<file path="src/rtl/ddr_rx_sequencer_pkg.sv">
// Shared HDR-DDR RX sequencing constants: RX mode codes, sequencer states, termination codes.
// Reused by the RX deserializer and the DDR CCC FSM.
package ddr_rx_sequencer_pkg;

  localparam int unsigned RX_MODE_W = 4;
  localparam int unsigned ERR_W     = 3;
  localparam int unsigned BYTE_W    = 8;
  localparam int unsigned WORD_W    = 16;

  typedef enum logic [RX_MODE_W-1:0] {
    RX_MODE_PREAMBLE   = 4'b0000,
    RX_MODE_DESER_BYTE = 4'b0011,
    RX_MODE_TOKEN      = 4'b0101,
    RX_MODE_PARITY     = 4'b0110,
    RX_MODE_CRC        = 4'b0111
  } rx_mode_e;

  typedef enum logic [3:0] {
    ST_IDLE    = 4'd0,
    ST_ACK     = 4'd1,
    ST_BYTE_HI = 4'd2,
    ST_BYTE_LO = 4'd3,
    ST_PARITY  = 4'd4,
    ST_PRE     = 4'd5,
    ST_TOKEN   = 4'd6,
    ST_CRC     = 4'd7,
    ST_FINISH  = 4'd8
  } seq_state_e;

  typedef enum logic [ERR_W-1:0] {
    ERR_OK       = 3'd0,
    ERR_NACK     = 3'd1,
    ERR_PARITY   = 3'd2,
    ERR_CRC      = 3'd3,
    ERR_OVERFLOW = 3'd4,
    ERR_TIMEOUT  = 3'd5,
    ERR_ABORT    = 3'd6
  } seq_err_e;

endpackage

</file>
<file path="src/rtl/ddr_rx_word_assembler.sv">
// Builds 16-bit words from RX bytes (hi first), pulses valid on commit and
// keeps a saturating count of committed words.
module ddr_rx_word_assembler
  import ddr_rx_sequencer_pkg::*;
#(
  parameter int unsigned MAX_WORDS = 16,
  parameter int unsigned CNT_W     = 5
) (
  input  logic              clk_i,
  input  logic              rst_i,
  input  logic              clr_i,
  input  logic              hi_en_i,
  input  logic              lo_en_i,
  input  logic              commit_i,
  input  logic [BYTE_W-1:0] data_i,
  output logic [WORD_W-1:0] word_o,
  output logic              valid_o,
  output logic [CNT_W-1:0]  count_o
);

  logic [BYTE_W-1:0] hi_q;
  logic [BYTE_W-1:0] lo_q;
  logic [WORD_W-1:0] word_q;
  logic              valid_q;
  logic [CNT_W-1:0]  cnt_q;
  logic              cnt_full_c;

  assign cnt_full_c = (cnt_q == CNT_W'(MAX_WORDS));

  always_ff @(posedge clk_i or posedge rst_i) begin
    if (rst_i) begin
      hi_q    <= '0;
      lo_q    <= '0;
      word_q  <= '0;
      valid_q <= 1'b0;
      cnt_q   <= '0;
    end else begin
      valid_q <= 1'b0;
      if (hi_en_i) hi_q <= data_i;
      if (lo_en_i) lo_q <= data_i;
      if (clr_i) begin
        cnt_q <= '0;
      end else if (commit_i) begin
        word_q  <= {hi_q, lo_q};
        valid_q <= 1'b1;
        // Saturate rather than wrap; the sequencer flags overflow at this bound.
        if (!cnt_full_c) cnt_q <= cnt_q + CNT_W'(1);
      end
    end
  end

  assign word_o  = word_q;
  assign valid_o = valid_q;
  assign count_o = cnt_q;

endmodule

</file>
<file path="src/rtl/ddr_rx_sequencer.sv">
// Steps the HDR-DDR RX deserializer through a target-to-controller read and reports status.
// Optional per-mode watchdog enabled by defining RX_SEQ_TIMEOUT_EN.
module ddr_rx_sequencer
  import ddr_rx_sequencer_pkg::*;
#(
  parameter int unsigned MAX_WORDS      = 16,
  parameter int unsigned CNT_W          = 5,
  parameter int unsigned TIMEOUT_CYCLES = 255
) (
  input  logic                 i_sys_clk,
  input  logic                 i_sys_rst,
  input  logic                 i_start,
  input  logic                 i_abort,
  input  logic                 i_rx_mode_done,
  input  logic                 i_rx_pre,
  input  logic                 i_rx_error,
  input  logic [BYTE_W-1:0]    i_rx_data,
  output logic                 o_rx_en,
  output logic [RX_MODE_W-1:0] o_rx_mode,
  output logic [WORD_W-1:0]    o_word_data,
  output logic                 o_word_valid,
  output logic [CNT_W-1:0]     o_word_count,
  output logic                 o_busy,
  output logic                 o_done,
  output logic [ERR_W-1:0]     o_err_code
);

  seq_state_e state_q;
  rx_mode_e   rx_mode_q;
  logic       rx_en_q;
  logic       busy_q;
  logic       done_q;
  seq_err_e   err_q;

  logic       active_c;
  logic       mode_done_c;
  logic       tmo_hit_c;
  logic       fin_c;
  seq_err_e   fin_code_c;
  logic       hi_en_c;
  logic       lo_en_c;
  logic       commit_c;
  logic       clr_c;
  logic [CNT_W-1:0] word_count;

  assign active_c    = (state_q != ST_IDLE) && (state_q != ST_FINISH);
  // Abort wins over a coincident mode_done, so the RX result is dropped.
  assign mode_done_c = active_c && i_rx_mode_done && !i_abort;
  assign clr_c       = (state_q == ST_IDLE) && i_start;
  assign hi_en_c     = mode_done_c && (state_q == ST_BYTE_HI);
  assign lo_en_c     = mode_done_c && (state_q == ST_BYTE_LO);
  assign commit_c    = mode_done_c && (state_q == ST_PARITY) && !i_rx_error;

`ifdef RX_SEQ_TIMEOUT_EN
  localparam int unsigned TMO_W = $clog2(TIMEOUT_CYCLES + 1);
  logic [TMO_W-1:0] tmo_q;

  // Watchdog restarts on every state change and only runs while RX is engaged.
  always_ff @(posedge i_sys_clk or posedge i_sys_rst) begin
    if (i_sys_rst) begin
      tmo_q <= '0;
    end else if (!active_c || i_rx_mode_done || i_abort) begin
      tmo_q <= '0;
    end else begin
      tmo_q <= tmo_q + TMO_W'(1);
    end
  end

  assign tmo_hit_c = active_c && (tmo_q == TMO_W'(TIMEOUT_CYCLES - 1));
`else
  assign tmo_hit_c = 1'b0;
`endif

  // Termination decode: abort, then RX result, then watchdog.
  always_comb begin
    fin_c      = 1'b0;
    fin_code_c = ERR_OK;
    if (active_c) begin
      if (i_abort) begin
        fin_c      = 1'b1;
        fin_code_c = ERR_ABORT;
      end else if (i_rx_mode_done) begin
        case (state_q)
          ST_ACK: if (i_rx_pre) begin
            fin_c      = 1'b1;
            fin_code_c = ERR_NACK;
          end
          ST_PARITY: if (i_rx_error) begin
            fin_c      = 1'b1;
            fin_code_c = ERR_PARITY;
          end
          ST_PRE: if (i_rx_pre && (word_count == CNT_W'(MAX_WORDS))) begin
            fin_c      = 1'b1;
            fin_code_c = ERR_OVERFLOW;
          end
          ST_TOKEN: if (i_rx_error) begin
            fin_c      = 1'b1;
            fin_code_c = ERR_CRC;
          end
          ST_CRC: begin
            fin_c      = 1'b1;
            fin_code_c = i_rx_error ? ERR_CRC : ERR_OK;
          end
          default: ;
        endcase
      end else if (tmo_hit_c) begin
        fin_c      = 1'b1;
        fin_code_c = ERR_TIMEOUT;
      end
    end
  end

  always_ff @(posedge i_sys_clk or posedge i_sys_rst) begin
    if (i_sys_rst) begin
      state_q   <= ST_IDLE;
      rx_mode_q <= RX_MODE_PREAMBLE;
      rx_en_q   <= 1'b0;
      busy_q    <= 1'b0;
      done_q    <= 1'b0;
      err_q     <= ERR_OK;
    end else begin
      done_q <= 1'b0;
      case (state_q)
        ST_IDLE: if (i_start) begin
          state_q   <= ST_ACK;
          rx_mode_q <= RX_MODE_PREAMBLE;
          rx_en_q   <= 1'b1;
          busy_q    <= 1'b1;
          err_q     <= ERR_OK;
        end
        ST_FINISH: state_q <= ST_IDLE;
        default: begin
          if (fin_c) begin
            state_q   <= ST_FINISH;
            rx_mode_q <= RX_MODE_PREAMBLE;
            rx_en_q   <= 1'b0;
            busy_q    <= 1'b0;
            done_q    <= 1'b1;
            err_q     <= fin_code_c;
          end else if (mode_done_c) begin
            case (state_q)
              ST_ACK: begin
                state_q   <= ST_BYTE_HI;
                rx_mode_q <= RX_MODE_DESER_BYTE;
              end
              ST_BYTE_HI: state_q <= ST_BYTE_LO;
              ST_BYTE_LO: begin
                state_q   <= ST_PARITY;
                rx_mode_q <= RX_MODE_PARITY;
              end
              ST_PARITY: begin
                state_q   <= ST_PRE;
                rx_mode_q <= RX_MODE_PREAMBLE;
              end
              ST_PRE: begin
                if (i_rx_pre) begin
                  state_q   <= ST_BYTE_HI;
                  rx_mode_q <= RX_MODE_DESER_BYTE;
                end else begin
                  state_q   <= ST_TOKEN;
                  rx_mode_q <= RX_MODE_TOKEN;
                end
              end
              ST_TOKEN: begin
                state_q   <= ST_CRC;
                rx_mode_q <= RX_MODE_CRC;
              end
              default: ;
            endcase
          end
        end
      endcase
    end
  end

  ddr_rx_word_assembler #(
    .MAX_WORDS (MAX_WORDS),
    .CNT_W     (CNT_W)
  ) u_word_asm (
    .clk_i    (i_sys_clk),
    .rst_i    (i_sys_rst),
    .clr_i    (clr_c),
    .hi_en_i  (hi_en_c),
    .lo_en_i  (lo_en_c),
    .commit_i (commit_c),
    .data_i   (i_rx_data),
    .word_o   (o_word_data),
    .valid_o  (o_word_valid),
    .count_o  (word_count)
  );

  assign o_word_count = word_count;
  assign o_rx_en      = rx_en_q;
  assign o_rx_mode    = rx_mode_q;
  assign o_busy       = busy_q;
  assign o_done       = done_q;
  assign o_err_code   = err_q;

endmodule
</file>
<file path="config.mk">
export PLATFORM = ihp-sg13g2
export DESIGN_NAME = ddr_rx_sequencer
export DESIGN_NICKNAME = d
export VERILOG_FILES = /design/src/rtl/ddr_rx_sequencer_pkg.sv /design/src/rtl/ddr_rx_word_assembler.sv /design/src/rtl/ddr_rx_sequencer.sv
export SDC_FILE = /design/constraint.sdc
export NUM_CORES = 1
export LEC_CHECK = 0
export BUFFER_PORTS_ARGS = -buffer_cell sg13g2_buf_2
export CAP_MARGIN = 30
export CORE_MARGIN = 20
export CORE_UTILIZATION = 40
export DETAILED_ROUTE_END_ITERATION = 8
export GPL_ROUTABILITY_DRIVEN = 0
export SETUP_SLACK_MARGIN = 0.05
export SYNTH_ARGS = -nofsm -noshare
export SYNTH_HDL_FRONTEND = slang
export SYNTH_SLANG_ARGS = --single-unit
</file>
<file path="constraint.sdc">
create_clock -name i_sys_clk -period 3.65 [get_ports i_sys_clk]
set_clock_uncertainty 0.2 [all_clocks]
set_input_delay 0.1825 -clock i_sys_clk [delete_from_list [all_inputs] [get_ports i_sys_clk]]
set_output_delay 0.1825 -clock i_sys_clk [all_outputs]
set_load 0.01 [all_outputs]
</file>
## After elaboration in Yosys (flattened, before gate mapping)

Index checks and enable logic that the tools add are counted.

| storage, ports and cells | value |
|---|---|
| register bits | 51 |
| bits of input ports | 15 |
| logic and storage cells | 92 |

| operators by class | value |
|---|---|
| add/subtract/negate cells | 1 |
| equality and inequality tests | 12 |
| mux-type cells | 40 |
| bitwise operators | 2 |
| reductions and logical operators | 27 |

Operator list:

| kind | number |
|---|---|
| 3-bit two-way mux | 8 |
| 4-bit two-way mux | 6 |
| 4-bit one-hot mux with 6 select lines | 1 |
| 4-bit one-hot mux with 5 select lines | 1 |
| 4-bit by 3-bit equality test with 1-bit output (second input constant) | 4 |
| 4-bit one-hot mux with 2 select lines | 2 |
| 5-bit two-way mux | 3 |
| 1-bit two-way mux | 13 |
| 3-bit one-hot mux with 4 select lines | 1 |
| 1-bit logical AND | 9 |
| 9-bit nonzero test | 1 |
| 4-bit by 2-bit equality test with 1-bit output (second input constant) | 2 |
| 4-bit nonzero test | 2 |
| 7-bit nonzero test | 1 |
| 3-bit one-hot mux with 2 select lines | 1 |
| 3-bit AND reduction | 2 |
| 2-bit OR reduction | 3 |
| 5-bit by 1-bit adder with 5-bit output (second input constant) | 1 |
| 5-bit equality test (second input constant) | 1 |
| 4-bit by 1-bit equality test with 1-bit output (second input constant) | 1 |
| 4-bit equality test (second input constant) | 1 |
| 4-bit logical NOT | 1 |
| 2-bit two-way mux | 2 |
| 2-bit inequality test (second input constant) | 2 |
| 9 further kinds | 13 |

## Logic depth before layout (Yosys ltp)

| depth | value |
|---|---|
| depth in word-level cells | 9 |
| mapped depth | 8 |
| mapped depth without buffers | 6 |

## Hierarchy

Synthesis repeated with hierarchy kept, for this count alone.

| unflattened totals | value |
|---|---|
| cells, all modules | 199 |
| area total of the unflattened synthesis | 4171.3 um^2 |

By module, submodules not included:

| module | times used | cells each | area an instance (um^2) | seq. area each (um^2) |
|---|---|---|---|---|
| ddr_rx_word_assembler | 1 | 95 | 2705.3 | 1861.6 |
| ddr_rx_sequencer | 1 | 104 | 1466.0 | 587.9 |

## Least setup slack after synthesis

Ideal clock, no wire load.

| timing path | value |
|---|---|
| path type | register to register |
| start point | register state_q[3] |
| end point | register u_word_asm.lo_q[0] |
| arrival | 0.930 ns |
| slack | 2.398 ns |
| stages on the path, launching flop included | 7 |
| buffers on the path | 1 |
| clock period less this slack | 1.252 ns |
| cell sequence | dfrbpq_1 nand2b_2 nor2_2 nand3_1 nor2_2 buf_8 mux2_1 |

| on the way | value |
|---|---|
| cells in the longest elaborated chain, start to end | 5 |

Ends and longest elaborated chain:

| item | line | text |
|---|---|---|
| start: declaration | ddr_rx_sequencer.sv:28 | `seq_state_e state_q;` |
| start signal: assignment | ddr_rx_sequencer.sv:115 | `state_q <= ST_IDLE;` |
| start signal: assignment | ddr_rx_sequencer.sv:125 | `state_q <= ST_ACK;` |
| start signal: assignment | ddr_rx_sequencer.sv:131 | `ST_FINISH: state_q <= ST_IDLE;` |
| 4-bit inequality test / 4-bit nonzero test (equally long branches) | ddr_rx_sequencer.sv:46 | `assign active_c = (state_q != ST_IDLE) && (state_q != ST_FINISH);` |
| 1-bit logical AND | ddr_rx_sequencer.sv:46 |  |
| 1-bit logical AND (2 in a row) | ddr_rx_sequencer.sv:48 | `assign mode_done_c = active_c && i_rx_mode_done && !i_abort;` |
| 1-bit logical AND * | ddr_rx_sequencer.sv:51 | `assign lo_en_c = mode_done_c && (state_q == ST_BYTE_LO);` |
| end signal: assignment | ddr_rx_word_assembler.sv:40 | `if (lo_en_i) lo_q <= data_i;` |
| end: declaration | ddr_rx_word_assembler.sv:22 | `logic [BYTE_W-1:0] lo_q;` |

Mark *: on every way between the ends. The rest lies on a longest branch, timed or not.
A chain may end at the register's enable or synchronous reset.

## Final worst setup path

| timing path | value |
|---|---|
| start point | register state_q[2] |
| end point | register u_word_asm.word_q[1], in the netlist u_word_asm.word_o[1] |

| on the way | value |
|---|---|
| cells in the longest elaborated chain, start to end | 7 |

Ends and longest elaborated chain:

| item | line | text |
|---|---|---|
| 4-bit inequality test / 4-bit nonzero test (equally long branches) | ddr_rx_sequencer.sv:46 |  |
| 1-bit logical AND | ddr_rx_sequencer.sv:46 |  |
| 1-bit logical AND (2 in a row) | ddr_rx_sequencer.sv:48 |  |
| 1-bit logical AND (2 in a row) | ddr_rx_sequencer.sv:52 | `assign commit_c = mode_done_c && (state_q == ST_PARITY) && !i_rx_error;` |
| 2-bit AND reduction (no source line) * | - |  |
| end signal: assignment | ddr_rx_word_assembler.sv:44 | `word_q <= {hi_q, lo_q};` |
| end: declaration | ddr_rx_word_assembler.sv:23 | `logic [WORD_W-1:0] word_q;` |

Marked as above.

==> impl_results.md <==
- Post-layout util: 0.485
- Worst-Margin Slew: 0.526 ns
- Initial antenna violation count: 0
- Commonest non-fill, non-tap cell in the layout: dfrbpq_1
- Setup CP Type: reg -> reg
- Worst-Skew Late Latency: 0.24 ns
- Switching power: 0.321 mW
- Crit end category: register
- Req. time, crit path: 3.57 ns
- Gr ovfl total: 0
- Final slew viol count: 0
- Outcome: completed
- Die Wd: 143 um
- Number of cells on the worst reg-to-reg path: 6
- Metal3 routed WL: 3.60 mm
- DR vias/cell: 5.87
- Share of cells above drive strength 1: 0.234
- Uppermost layer routed: Metal4
- Sequential area share after synthesis: 0.579
- Tmin final: 1.68 ns
- Row Count: 26
- Via count: 1608
- Final period util: 0.461
- Switching Share: 0.216
- Instance count of the mapped netlist: 201
- Root buf cell: buf_4
- Max Freq: 595 MHz
- Largest net degree at the start of global routing: 9
- Leakage: 348 nW
- All-Layer GR Usage: 0.0512
- Warnings, synthesis: 1
- PD cells: 305 mW/mm2
- Total power: 1.49 mW
- Vias in the first global route: 1771
- Final setup viols: 0
- Comb pwr share: 0.195
- Synthesized Nets: 216
- WL per Instance: 27.3 um
- Ant. Diodes: 0
- Slew margin rel.: 0.790
- Area Growth Syn to Fin: 15.2%
- I/O Buffers: 45
- Flop pwr share: 0.657
- First-pass GRT wire length: 11.3 mm
- Reg2reg end: u_word_asm.word_o[1]$_DFFE_PP0P_
- Hold Crit Class: in -> async
- Max_cap viols: 0
- Total negative slack: 0 ns
- RSZ-0062 raised after global routing: false
- R2r startpoint: state_q[2]$_DFFE_PP0P_
- Syn avg cell area: 21.1 um2
- Clock group share of total power: 0.147
- CTS sink count: 50
- Maximum vdd drop: 1980 uV
- N_taps: 0
- DRT Pass-1 Iters: 4
- Crit-path max FO: 7
- Highest-count cells in the layout ignoring fill and taps: dfrbpq_1, buf_2, mux2_1
- Metal2 wire length: 3.85 mm
- Worst R2R Setup Slack: 1.97 ns
- Yosys cell types: 34
- Max-fanout violation count: 0
- CTS H-tree depth: 3
- TritonCTS Buffers: 9
- Worst-case clock buffer depth: 2
- Die area: 0.0204 mm2
- Detailed Route WL: 7.49 mm
- Post-Syn Area: 0.00423 mm2
- CP Data Arrival Time: 1.60 ns
- Iteration-0 DRC Markers: 86
- Register bit total from synthesis: 50
- Final Hold Vio Count: 0
- Core area: 0.0100 mm2
- Num ports: 47
- CTS tree: built
- Clock slew at reported path FFs: 0.05 ns
- Initial Util: 0.421
- Critical Path Source Type: register
- Drc violations: 0
- Die H: 143 um
- Routed Antenna Nets: 0
- Internal Pwr Total: 1.17 mW
- Metal4 WL: 34 um
- Hpwl dp: 5.67 mm
- Nets: 285
-- flip-flops by register name, indices dropped and copies added, names as in the netlist --
signal and flops:
o_rx_mode 3, o_err_code 3, u_word_asm.lo_q 8, u_word_asm.valid_o 1
u_word_asm.hi_q 8, o_busy 1, state_q 4, u_word_asm.count_o 5
o_done 1, u_word_asm.word_o 16
-- timing repair --
item	in CTS	in global routing
hold buffers	8	0
endpoints found under the hold margin	16	0
setup buffers	0	0
resized for setup	0	0
-- logic make-up (layout without fill, tap and decap cells) --
family	count (synthesis)	count (layout)	synth area share
AO/OA/AOI/OAI	24	24	0.0566
XOR/XNOR	4	4	0.0137
buffers and inverters	24	97	0.0600
flip-flops	50	50	0.579
multiplexers	33	33	0.142
other	1	1	0.00172
AND/OR/NAND/NOR	65	65	0.148
-- routing by layer --
| metal | vias up | global-route usage |
|---|---|---|
| Metal5 | - | 0 |
| Metal4 | 0 | 0 |
| Metal3 | 12 | 0.0859 |
| Metal2 | 721 | 0.123 |
| Metal1 | 875 | - |
-- how the worst max path moves through the flow --
stage	startpoint	end	slack, ns	cells past startpoint
finish	state_q[2]$_DFFE_PP0P_	u_word_asm.word_o[1]$_DFFE_PP0P_	1.97	6
global route	state_q[2]$_DFFE_PP0P_	u_word_asm.word_o[5]$_DFFE_PP0P_	1.86	6
CTS	state_q[2]$_DFFE_PP0P_	u_word_asm.word_o[13]$_DFFE_PP0P_	1.95	6
detailed placement	state_q[2]$_DFFE_PP0P_	u_word_asm.word_o[13]$_DFFE_PP0P_	1.96	6
global placement	state_q[2]$_DFFE_PP0P_	u_word_asm.word_o[13]$_DFFE_PP0P_	2.00	6
floorplan	i_sys_rst	o_busy$_DFFE_PP0P_	2.19	1
-- through the flow --
stage | cells | hold slack, ns | setup slack, ns | area (um2)
after detailed placement | 251 | 0.0899 | 1.96 | 4580
after global routing | 274 | 0.00498 | 1.86 | 4870
after floorplan | 201 | 0.0881 | 2.19 | 4230
final | 274 | 0.0187 | 1.97 | 4870
after CTS | 274 | 0.00689 | 1.95 | 4870
after global placement | 251 | 0.0807 | 2.00 | 4580
-- cell type report --
cell class,count,area [um2]
Sequential cell,50,2450
Tie cell,1,7.26
Fill cell,580,5170
Inverter,10,56.2
Clock inverter,6,32.7
Clock buffer,9,131
Timing Repair Buffer,72,677
Multi-Input combinational cell,126,1520
-- Yosys cell counts, drive strengths merged --
library cell | number | area (um2)
xor2 | 3 | 43.5
and3 | 1 | 12.7
nand3b | 2 | 25.4
nand3 | 13 | 118
o21ai | 7 | 63.5
a22oi | 5 | 54.2
mux2 | 33 | 599
and2 | 2 | 18.1
nor2 | 10 | 87.1
dfrbpq | 50 | 2450
nor4 | 3 | 43.5
nand2 | 12 | 90.7
or4 | 1 | 14.5
a21o | 2 | 25.4
nor3 | 3 | 34.5
tielo | 1 | 7.26
nand4 | 4 | 43.5
xnor2 | 1 | 14.5
inv | 10 | 56.2
buf | 14 | 198
nor2b | 7 | 67.1
a221oi | 1 | 14.5
a21oi | 9 | 81.6
nand2b | 7 | 68.9
-- critical path, cell delays in order (launching register included) --
cell and delay (ns):
dfrbpq_1 0.27, nor2b_1 0.13, nand3_1 0.24, inv_2 0.11
buf_1 0.20, buf_1 0.22, mux2_1 0.20
-- power by group through the flow --
| stage | clock (mW) | sequential (mW) | combinational (mW) |
|---|---|---|---|
| after floorplan | 0 | 0.979 | 0.221 |
| after global placement | 0 | 0.988 | 0.284 |
| after detailed placement | 0 | 0.989 | 0.288 |
| after CTS | 0.226 | 0.980 | 0.293 |
| after global routing | 0.246 | 0.988 | 0.322 |
| final | 0.219 | 0.977 | 0.290 |
No activity file was read; power rests on OpenSTA's default activity.
